$ cat src/rtl/pipe_stage_reg.sv
// Pipeline stage register with valid/ready handshake, optional skid entry,
// flush-to-bubble and saturating bubble/flush counters.
module pipe_stage_reg #(
    parameter int CTRL_W     = 8,
    parameter int DATA_W     = 128,
    parameter int SKID       = 1,
    parameter int FLUSH_DATA = 0,
    parameter int CNT_W      = 16
) (
    input  logic              clk,
    input  logic              reset_n,
    input  logic              flush,
    input  logic              in_valid,
    output logic              in_ready,
    input  logic [CTRL_W-1:0] in_ctrl,
    input  logic [DATA_W-1:0] in_data,
    output logic              out_valid,
    input  logic              out_ready,
    output logic [CTRL_W-1:0] out_ctrl,
    output logic [DATA_W-1:0] out_data,
    output logic [CNT_W-1:0]  bubble_cnt,
    output logic [CNT_W-1:0]  flush_cnt
);

    localparam int SW = CNT_W + 2;
    localparam logic [SW-1:0] CNT_MAX = {2'b00, {CNT_W{1'b1}}};

    logic              valid_q, valid_d;
    logic [CTRL_W-1:0] ctrl_q, ctrl_d;
    logic [DATA_W-1:0] data_q, data_d;
    logic              skid_valid_q, skid_valid_d;
    logic [CTRL_W-1:0] skid_ctrl_q, skid_ctrl_d;
    logic [DATA_W-1:0] skid_data_q, skid_data_d;
    logic [CNT_W-1:0]  bubble_cnt_q, bubble_cnt_d;
    logic [CNT_W-1:0]  flush_cnt_q, flush_cnt_d;

    logic              in_xfer;
    logic              out_xfer;
    logic [1:0]        flush_n;
    logic [SW-1:0]     flush_sum;

    assign in_ready  = (SKID != 0) ? !skid_valid_q : (!valid_q || out_ready);
    assign in_xfer   = in_valid && in_ready;
    assign out_xfer  = valid_q && out_ready;
    assign flush_n   = {1'b0, valid_q} + {1'b0, skid_valid_q} + {1'b0, in_xfer};
    assign flush_sum = {2'b00, flush_cnt_q} + SW'(flush_n);

    always_comb begin
        valid_d      = valid_q;
        ctrl_d       = ctrl_q;
        data_d       = data_q;
        skid_valid_d = skid_valid_q;
        skid_ctrl_d  = skid_ctrl_q;
        skid_data_d  = skid_data_q;
        if (flush) begin
            valid_d      = 1'b0;
            ctrl_d       = '0;
            skid_valid_d = 1'b0;
            skid_ctrl_d  = '0;
            if (FLUSH_DATA != 0) begin
                data_d      = '0;
                skid_data_d = '0;
            end
        end else if (SKID == 0) begin
            if (in_xfer) begin
                valid_d = 1'b1;
                ctrl_d  = in_ctrl;
                data_d  = in_data;
            end else if (out_xfer) begin
                valid_d = 1'b0;
            end
        end else if (skid_valid_q) begin
            // FULL: in_ready is low, only the drain path can move.
            if (out_xfer) begin
                ctrl_d       = skid_ctrl_q;
                data_d       = skid_data_q;
                skid_valid_d = 1'b0;
            end
        end else if (valid_q) begin
            if (in_xfer && out_xfer) begin
                ctrl_d = in_ctrl;
                data_d = in_data;
            end else if (in_xfer) begin
                skid_valid_d = 1'b1;
                skid_ctrl_d  = in_ctrl;
                skid_data_d  = in_data;
            end else if (out_xfer) begin
                valid_d = 1'b0;
            end
        end else if (in_xfer) begin
            valid_d = 1'b1;
            ctrl_d  = in_ctrl;
            data_d  = in_data;
        end
    end

    always_comb begin
        bubble_cnt_d = bubble_cnt_q;
        flush_cnt_d  = flush_cnt_q;
        if (!valid_q && out_ready && (bubble_cnt_q != {CNT_W{1'b1}})) begin
            bubble_cnt_d = bubble_cnt_q + 1'b1;
        end
        if (flush) begin
            flush_cnt_d = (flush_sum > CNT_MAX) ? {CNT_W{1'b1}}
                                                : flush_sum[CNT_W-1:0];
        end
    end

    always_ff @(posedge clk or negedge reset_n) begin
        if (!reset_n) begin
            valid_q      <= 1'b0;
            ctrl_q       <= '0;
            data_q       <= '0;
            skid_valid_q <= 1'b0;
            skid_ctrl_q  <= '0;
            skid_data_q  <= '0;
            bubble_cnt_q <= '0;
            flush_cnt_q  <= '0;
        end else begin
            valid_q      <= valid_d;
            ctrl_q       <= ctrl_d;
            data_q       <= data_d;
            skid_valid_q <= skid_valid_d;
            skid_ctrl_q  <= skid_ctrl_d;
            skid_data_q  <= skid_data_d;
            bubble_cnt_q <= bubble_cnt_d;
            flush_cnt_q  <= flush_cnt_d;
        end
    end

    assign out_valid  = valid_q;
    assign out_ctrl   = valid_q ? ctrl_q : '0;
    assign out_data   = data_q;
    assign bubble_cnt = bubble_cnt_q;
    assign flush_cnt  = flush_cnt_q;

endmodule

$ cat config.mk
export PLATFORM = ihp-sg13g2
export DESIGN_NAME = pipe_stage_reg
export DESIGN_NICKNAME = d
export VERILOG_FILES = /design/src/rtl/pipe_stage_reg.sv
export SDC_FILE = /design/constraint.sdc
export NUM_CORES = 1
export LEC_CHECK = 0
export BUFFER_PORTS_ARGS = -buffer_cell sg13g2_buf_1
export CORE_ASPECT_RATIO = 1.1
export CORE_MARGIN = 24
export CORE_UTILIZATION = 45
export DETAILED_ROUTE_END_ITERATION = 12
export PLACE_DENSITY = 0.69
export SYNTH_ARGS = -nofsm -noshare
export SYNTH_HDL_FRONTEND = slang
export SYNTH_SLANG_ARGS = --single-unit
$ cat constraint.sdc
create_clock -name clk -period 2.2 [get_ports clk]
set_input_delay 0.44 -clock clk [delete_from_list [all_inputs] [get_ports clk]]
set_output_delay 0.44 -clock clk [all_outputs]
set_load 0.02 [all_outputs]
==> results of run 1 <==
-- critical path: cells and delay by family, from the launching register on --
| kind | cells | cell delay [ps] |
|---|---|---|
| buf+inv | 3 | 550 |
| flops | 1 | 240 |
| simple gates | 1 | 160 |
-- cells by family (layout without fill, tap and decap cells) --
family	count (synthesis)	after routing	share of synthesized area
simple gates	124	124	0.0472
xor+xnor	5	5	0.00290
flops	306	306	0.598
buf+inv	67	513	0.0401
compound gates	50	50	0.0214
mux	401	401	0.290
-- flip-flops by register name (all words and copies together), names as in the netlist --
register and cells:
out_data 128, bubble_cnt 16, skid_data_q 128, flush_cnt 16, skid_valid_q 1, out_valid 1, ctrl_q 8, skid_ctrl_q 8
-- cell type report --
| cell class | count | area, sq um | area share |
|---|---|---|---|
| Sequential cell | 306 | 15000 | 0.507 |
| Multi-Input combinational cell | 580 | 9070 | 0.306 |
| Timing Repair Buffer | 456 | 3430 | 0.116 |
| Clock buffer | 50 | 2070 | 0.0700 |
| Inverter | 7 | 39.9 | 0.00135 |
-- metrics by stage --
| step | power, mW | setup slack, ps | util | cells | area, sq um |
|---|---|---|---|---|---|
| floorplan | 11.3 | 842 | - | 953 | 25100 |
| global placement | 12.2 | 415 | 0.506 | 1346 | 27500 |
| detailed placement | 12.2 | 377 | 0.506 | 1349 | 27500 |
| CTS | 16.8 | 492 | 0.545 | 1399 | 29600 |
| global route | 17.3 | 398 | 0.545 | 1399 | 29600 |
| finish | 16.7 | 521 | 0.545 | 1399 | 29600 |
-- path summary, 6_finish.rpt --
path	from	to	slack, ps
setup / recovery	out_valid$_DFFE_PN0P_	out_ctrl[2]	520
hold / removal	bubble_cnt[11]$_DFFE_PN0P_	bubble_cnt[11]$_DFFE_PN0P_	300
setup reg to reg	out_valid$_DFFE_PN0P_	ctrl_q[5]$_DFFE_PN0P_	550
hold reg to reg	bubble_cnt[11]$_DFFE_PN0P_	bubble_cnt[11]$_DFFE_PN0P_	300
max in group asynchronous	reset_n	out_data[49]$_DFFE_PN0P_	700
min in group asynchronous	reset_n	skid_data_q[10]$_DFFE_PN0P_	630
-- layout by cell type, fill, tap and decap left out, types with 8 or more instances in the layout --
cell,n
mux2_1,401
nor3_1,9
a21oi_1,16
buf_16,41
dfrbpq_1,306
nand4_1,8
o21ai_1,11
and2_1,31
buf_8,13
nor2_1,15
buf_1,433
a21o_1,18
nand2_1,19
buf_2,16
-- per-layer routing --
layer,GRT usage,share of wire
Metal2,0.177,0.51
Metal4,0,0.0060
Metal5,0,0.000062
Metal3,0.136,0.48
-- where the power goes --
group,internal (mW),switching (mW)
clock,3.00,1.59
combinational,1.15,1.17
sequential,9.31,0.518
total,13.5,3.28
==> flow_summary.json, run 1 <==
{
  "status": "completed",
  "worst_pin_slew_ps": 409,
  "grt_max_degree": 9,
  "cts_tree": "built",
  "slew_violations": 0,
  "synth_ff_type": "dfrbpq_1",
  "ios": 311,
  "layout_min_cycle_time_ps": 1680,
  "die_width_um": 273,
  "crit_path_start_kind": "register",
  "die_area_sq_mm": 0.0807,
  "avgSynthCellArea_sq_um": 26.3,
  "timing.critical_path.mode_cell": "buf_1",
  "syn_to_final_growth_pct": 18.1,
  "netlist.area_leader.share": 0.598,
  "insertion_delay_ps": 300,
  "rsz0062_at_grt": "no",
  "leakage_nw": 1770,
  "cts-hold-fix-buffers": 0,
  "wl_metal3_um": 23600,
  "path_class": "register to primary output",
  "row_count": 64,
  "hold_viol": 0,
  "drv_fanout": 0,
  "core_region_area_sq_mm": 0.0543,
  "dr_wl_metal4_um": 294,
  "worst_setup_path_end_kind": "primary output",
  "numCtsBuffers": 48,
  "layout-drive-gt1-share": 0.0572,
  "cp_slowest_stage_delay_ps": 240,
  "syn_inst": 953,
  "overflow": 0,
  "syn-num-nets": 1094,
  "power_density_mw_per_mm2": 566,
  "cp.required_ps": 1760,
  "yosys.area.top_type": "dfrbpq_1",
  "routedLengthmetal2_um": 24900,
  "arrival_ps": 1240,
  "die_h_um": 296,
  "cts-root-buf": "buf_8",
  "timing.fmax_ghz": 0.596,
  "synth-seq-cells": 306,
  "grt_use_total": 0.0775,
  "drt_wl_total_um": 48800,
  "clkSinkCount": 306,
  "ys_seq_area_frac": 0.598,
  "grt_pass1_vias": 9584,
  "fin_skew_ps": 10.7,
  "slowest_stage": "dfrbpq_1",
  "dr_total_vias": 8444,
  "setup_tns_ps": 0,
  "cts_resized": 0,
  "synthTopCellsByArea": "dfrbpq_1 60%, mux2_1 29%, buf_8 1.5%",
  "ant_nets": 0,
  "cp_max_fo": 8,
  "start_util": 0.461,
  "hold_depth": 1,
  "worstRegToRegCells": 8,
  "cts.path.max_buffers": 3,
  "dr.pass1.iters": 4,
  "gp_congestion": 0.550,
  "synth_most_common_cell": "mux2_1",
  "antenna_found_initial": 0,
  "grt_pass1_wl_um": 72100,
  "htreeDepth": 3,
  "yosysWarnings": 1,
  "synth_commonest_cells": "401 x mux2_1, 306 x dfrbpq_1, 31 x and2_1",
  "finalCritPeriodShare": 0.763,
  "drt_iter0_markers": 271,
  "synth_area_sq_mm": 0.0251,
  "vias_per_cell": 6.04,
  "finalSetupViolCount": 0,
  "taps": 0,
  "drv_cap": 0,
  "clkTransAtPathRegs_ps": 30,
  "cts_setup_buffers": 0,
  "maxSlewHeadroom": 0.837,
  "numPortBuffers": 310,
  "hold_path.class": "register to register",
  "fin_nets": 1540,
  "nFillCells": 2754,
  "whs_ps": 301,
  "wl_per_cell_um": 34.9,
  "yosysUniqueCellTypes": 35,
  "hpwl_um": 38800,
  "diodes": 0,
  "ir_worst_vdd_mv": 11.1,
  "drc": 0,
  "crit_chain": "buf_1, buf_1, and2_1, buf_1"
}
Note: power is estimated with default switching activity, not from simulation.
==> run 2: changes to the inputs <==
- PLACE_DENSITY: 0.69 -> 0.72
- clock period: 2.2 -> 1.5 ns (I/O delays scaled with it)
==> flow_summary.json, run 2 (synthesis gave the netlist of run 1 again) <==
{
  "finalCritPeriodShare": 0.910,
  "dr_wl_metal4_um": 398,
  "ir_worst_vdd_mv": 11.6,
  "gp_congestion": 0.566,
  "slew_violations": 0,
  "antenna_found_initial": 0,
  "layout-drive-gt1-share": 0.0979,
  "power_density_mw_per_mm2": 812,
  "numCtsBuffers": 48,
  "row_count": 64,
  "finish.utilization": 0.558,
  "clkTransAtPathRegs_ps": 30,
  "r2r_start": "skid_valid_q$_DFF_PN0_",
  "fin_nets": 1550,
  "core_region_area_sq_mm": 0.0543,
  "grt_pass1_wl_um": 74500,
  "clkSinkCount": 306,
  "htreeDepth": 3,
  "worst_setup_path_end_kind": "register",
  "maxSlewHeadroom": 0.858,
  "grt_use_total": 0.0798,
  "cts_tree": "built",
  "crit_path_start_kind": "register",
  "wl_metal3_um": 23300,
  "syn_to_final_growth_pct": 21.0,
  "overflow": 0,
  "hpwl_um": 40100,
  "worstRegToRegCells": 5,
  "finalSetupViolCount": 0,
  "cp.required_ps": 1680,
  "drv_fanout": 0,
  "ios": 311,
  "cp_max_fo": 8,
  "nFillCells": 2706,
  "drt_wl_total_um": 49700,
  "vias_per_cell": 6.05,
  "hold_viol": 0,
  "grt_max_degree": 9,
  "arrival_ps": 1550,
  "whs_ps": 199,
  "drc": 0,
  "startpoint": "skid_valid_q$_DFF_PN0_",
  "die_area_sq_mm": 0.0807,
  "fin_skew_ps": 8.40,
  "status": "completed",
  "wl_per_cell_um": 35.3,
  "ant_nets": 0,
  "rrSetupSlack_ps": 130,
  "cts.path.max_buffers": 3,
  "die_width_um": 273,
  "path_class": "register to register",
  "worst_pin_slew_ps": 356,
  "min_from": "in_data[31]",
  "cts-root-buf": "buf_8",
  "taps": 0,
  "routedLengthmetal2_um": 26000,
  "leakage_nw": 1750,
  "insertion_delay_ps": 300,
  "numPortBuffers": 310,
  "drv_cap": 0,
  "r2r-end": "out_data[66]$_DFFE_PN0P_",
  "die_h_um": 296,
  "diodes": 0,
  "timing.fmax_ghz": 0.732,
  "rsz0062_at_grt": "no",
  "layout_common_cells": "401 x mux2_1, 385 x buf_1, 306 x dfrbpq_1, 48 x buf_8, 42 x buf_16",
  "start_util": 0.461,
  "layout_min_cycle_time_ps": 1370,
  "grt_pass1_vias": 9693,
  "setup.worst_path.end": "out_data[66]$_DFFE_PN0P_",
  "hold_path.class": "input port to register",
  "dr.pass1.iters": 4,
  "final_common_cell": "mux2_1",
  "dr_total_vias": 8521,
  "drt_iter0_markers": 279
}
==> run 2: cell types whose count changed in the layout (fill, tap and decap cells not counted), sizes merged <==
cell	previous run	this run
buf	506	516
==> run 2: cell type report <==
class                           instances  area [sq um]  area share
Sequential cell                       306         15000       0.494
Multi-Input combinational cell        580          9070       0.299
Timing Repair Buffer                  466          4160       0.137
Clock buffer                           50          2070      0.0683
Inverter                                7          39.9     0.00132
==> run 2: through the flow <==
step	cells	setup slack, ps	power, mW	setup TNS [ps]	cell area (sq um)
floorplan	953	282	16.6	0	25100
global placement	1357	145	18.0	0	28200
detailed placement	1359	-188	18.1	-4370	28300
CTS	1409	83.1	24.8	0	30300
global route	1409	5.19	25.5	0	30300
finish	1409	135	24.6	0	30300
==> run 2: worst min path at each step <==
stage                                              end  depth (start not counted)
final                      skid_data_q[31]$_DFFE_PN0P_                          2
after global routing       skid_data_q[57]$_DFFE_PN0P_                          2
after CTS                 skid_data_q[107]$_DFFE_PN0P_                          2
after detailed placement    bubble_cnt[13]$_DFFE_PN0P_                          1
after global placement      bubble_cnt[13]$_DFFE_PN0P_                          1
after floorplan                  ctrl_q[0]$_DFFE_PN0P_                          1
==> run 2: power by group <==
group	internal, mW	switching, mW
logic	1.77	1.76
registers	13.7	0.751
clock network	4.40	2.30
==> run 2: worst max-delay path: stages, from the launching register on <==
cell	delay, ps
dfrbpq_1	230
buf_2	170
buf_1	240
buf_1	270
mux2_1	220
mux2_1	120
==> run 2: layer usage <==
| layer | vias up | part of all wire | GRT usage |
|---|---|---|---|
| Metal1 | 4586 | - | - |
| Metal3 | 57 | 0.47 | 0.135 |
| Metal5 | - | 0 | 0 |
| Metal4 | 0 | 0.0080 | 0 |
| Metal2 | 3878 | 0.52 | 0.189 |
==> run 2: timing repair <==
| action | CTS | global route |
|---|---|---|
| hold buffers | 0 | 0 |
| resized for setup | 0 | 1 |
| setup buffers | 0 | 0 |
| endpoints found under the setup margin | 0 | 2 |
==> run 3: changes to the inputs <==
- CORE_ASPECT_RATIO: 1.1 -> 0.6
- GPL_TIMING_DRIVEN: default -> 0
==> flow_summary.json, run 3 (synthesis gave the netlist of run 1 again) <==
{
  "p_int_mw": 20.3,
  "crit_chain": "buf_16, or2_1, a221oi_1, buf_8, buf_16, buf_16, buf_16, buf_16, buf_16, mux2_1",
  "grt_max_degree": 9,
  "layout-drive-gt1-share": 0.0977,
  "power_density_mw_per_mm2": 825,
  "post_dp_cell_area_sq_mm": 0.0281,
  "drc": 0,
  "fin_nets": 1564,
  "antenna_found_initial": 0,
  "cts-hold-fix-buffers": 0,
  "layout_common_cells": "401 x mux2_1, 400 x buf_1, 305 x dfrbpq_1, 62 x buf_16, 39 x buf_2",
  "wl_per_cell_um": 38.5,
  "crit_path_start_kind": "register",
  "numPortBuffers": 308,
  "clkSinkCount": 306,
  "die_area_sq_mm": 0.0814,
  "timing.fmax_ghz": 0.710,
  "hold_depth": 2,
  "core_region_area_sq_mm": 0.0541,
  "insertion_delay_ps": 270,
  "vias_per_cell": 6.31,
  "power_mw": 25.4,
  "p_comb_frac": 0.145,
  "finish.utilization": 0.569,
  "drv_cap": 0,
  "clkTransAtPathRegs_ps": 20,
  "leakage_nw": 1710,
  "syn_to_final_growth_pct": 22.8,
  "drt_wl_total_um": 54800,
  "worstRegToRegCells": 10,
  "dr.pass1.iters": 4,
  "path_buf_inv": 7,
  "finalCritPeriodShare": 0.939,
  "numCtsBuffers": 48,
  "clockPowerShare": 0.289,
  "start_util": 0.464,
  "rrSetupSlack_ps": 90,
  "sequentialPowerShare": 0.567,
  "slowest_stage": "a221oi_1",
  "cp.required_ps": 1650,
  "die_h_um": 231,
  "arrival_ps": 1560,
  "ant_nets": 0,
  "rsz0062_at_grt": "yes",
  "drt_iter0_markers": 348,
  "worst_pin_slew_ps": 423,
  "hpwl_um": 43500,
  "diodes": 0,
  "path_class": "register to register",
  "switchingPower_mw": 5.05,
  "layout_min_cycle_time_ps": 1410,
  "register_area_sq_mm": 0.0150,
  "grt_pass1_wl_um": 80700,
  "nFillCells": 2668,
  "cts-root-buf": "buf_16",
  "fin_skew_ps": 4.05,
  "row_count": 47,
  "dr_total_vias": 8979,
  "ios": 311,
  "cts.path.max_buffers": 3,
  "die_width_um": 353,
  "worst_setup_path_end_kind": "register",
  "overflow": 0,
  "ir_worst_vdd_mv": 11.2,
  "hold_path.class": "input port to register",
  "path_depth": 10,
  "whs_ps": 229,
  "grt_use_total": 0.0868,
  "htreeDepth": 3,
  "critical_path.top_delay_family": "buffers and inverters",
  "gp_congestion": 0.555,
  "maxSlewHeadroom": 0.831,
  "final_area_sq_mm": 0.0308,
  "finalSetupViolCount": 0,
  "taps": 0,
  "cts_tree": "built",
  "status": "completed",
  "switching_share": 0.199,
  "grt_pass1_vias": 10059,
  "cp_max_fo": 8,
  "hold_viol": 0,
  "final_common_cell": "mux2_1",
  "timing.critical_path.mode_cell": "buf_16",
  "multi_input_area_sq_mm": 0.00907,
  "cp_slowest_stage_delay_ps": 230,
  "slew_violations": 0,
  "drv_fanout": 0
}
==> run 3: cell count changes in the layout (fill, tap and decap cells not counted), sizes merged <==
cell / change
buf: +14
==> run 3: layer usage <==
metal   share of wire  GRT usage  routed length, um
Metal3           0.48      0.152              26300
Metal5              0          0                  0
Metal4         0.0044  0.0000513                240
Metal2           0.52      0.199              28300
==> run 3: final timing paths <==
| path | from | end |
|---|---|---|
| setup / recovery | out_valid$_DFFE_PN0P_ | out_data[38]$_DFFE_PN0P_ |
| hold reg to reg | bubble_cnt[13]$_DFFE_PN0P_ | bubble_cnt[13]$_DFFE_PN0P_ |
| max in group asynchronous | reset_n | out_data[104]$_DFFE_PN0P_ |
| min in group asynchronous | reset_n | bubble_cnt[9]$_DFFE_PN0P_ |
| hold / removal | in_data[78] | skid_data_q[78]$_DFFE_PN0P_ |
| setup reg to reg | out_valid$_DFFE_PN0P_ | out_data[38]$_DFFE_PN0P_ |
==> run 3: cell type report <==
cell class | instances | area share
Buffer | 59 | 0.0308
Clock buffer | 50 | 0.0737
Inverter | 7 | 0.00130
Sequential cell | 306 | 0.487
Multi-Input combinational cell | 580 | 0.295
Timing Repair Buffer | 421 | 0.112
==> run 3: what timing repair did <==
item / 4_1_cts / 5_1_grt
setup buffers: 5 / 3
gates resized for setup: 64 / 11
endpoints found under the setup margin: 271 / 146
cloned: 0 / 0
pin swaps: 2 / 1
==> run 3: through the flow <==
step                      TNS [ps]  worst slack, ps  std cells
after floorplan                  0              282        953
after global placement    -1939430            -6470       1261
after detailed placement   -152140            -1130       1366
after CTS                        0            0.773       1421
after global routing         -22.7            -8.31       1423
final                            0             92.0       1423
==> run 3: power groups by stage <==
stage / registers [mW] / clock network (mW) / logic [mW]
after floorplan: 14.9 / 0 / 1.72
after global placement: 14.7 / 0 / 3.50
after detailed placement: 14.5 / 0 / 3.65
after CTS: 14.4 / 7.39 / 3.74
after global routing: 14.5 / 7.67 / 3.99
final: 14.4 / 7.33 / 3.68
==> run 3: worst reg2reg max path, stage delays in order, from the launching register on <==
cell and delay, ps:
dfrbpq_2 200, buf_16 80, or2_1 110, a221oi_1 230, buf_8 140, buf_16 80
buf_16 80, buf_16 70, buf_16 70, buf_16 70, mux2_1 160
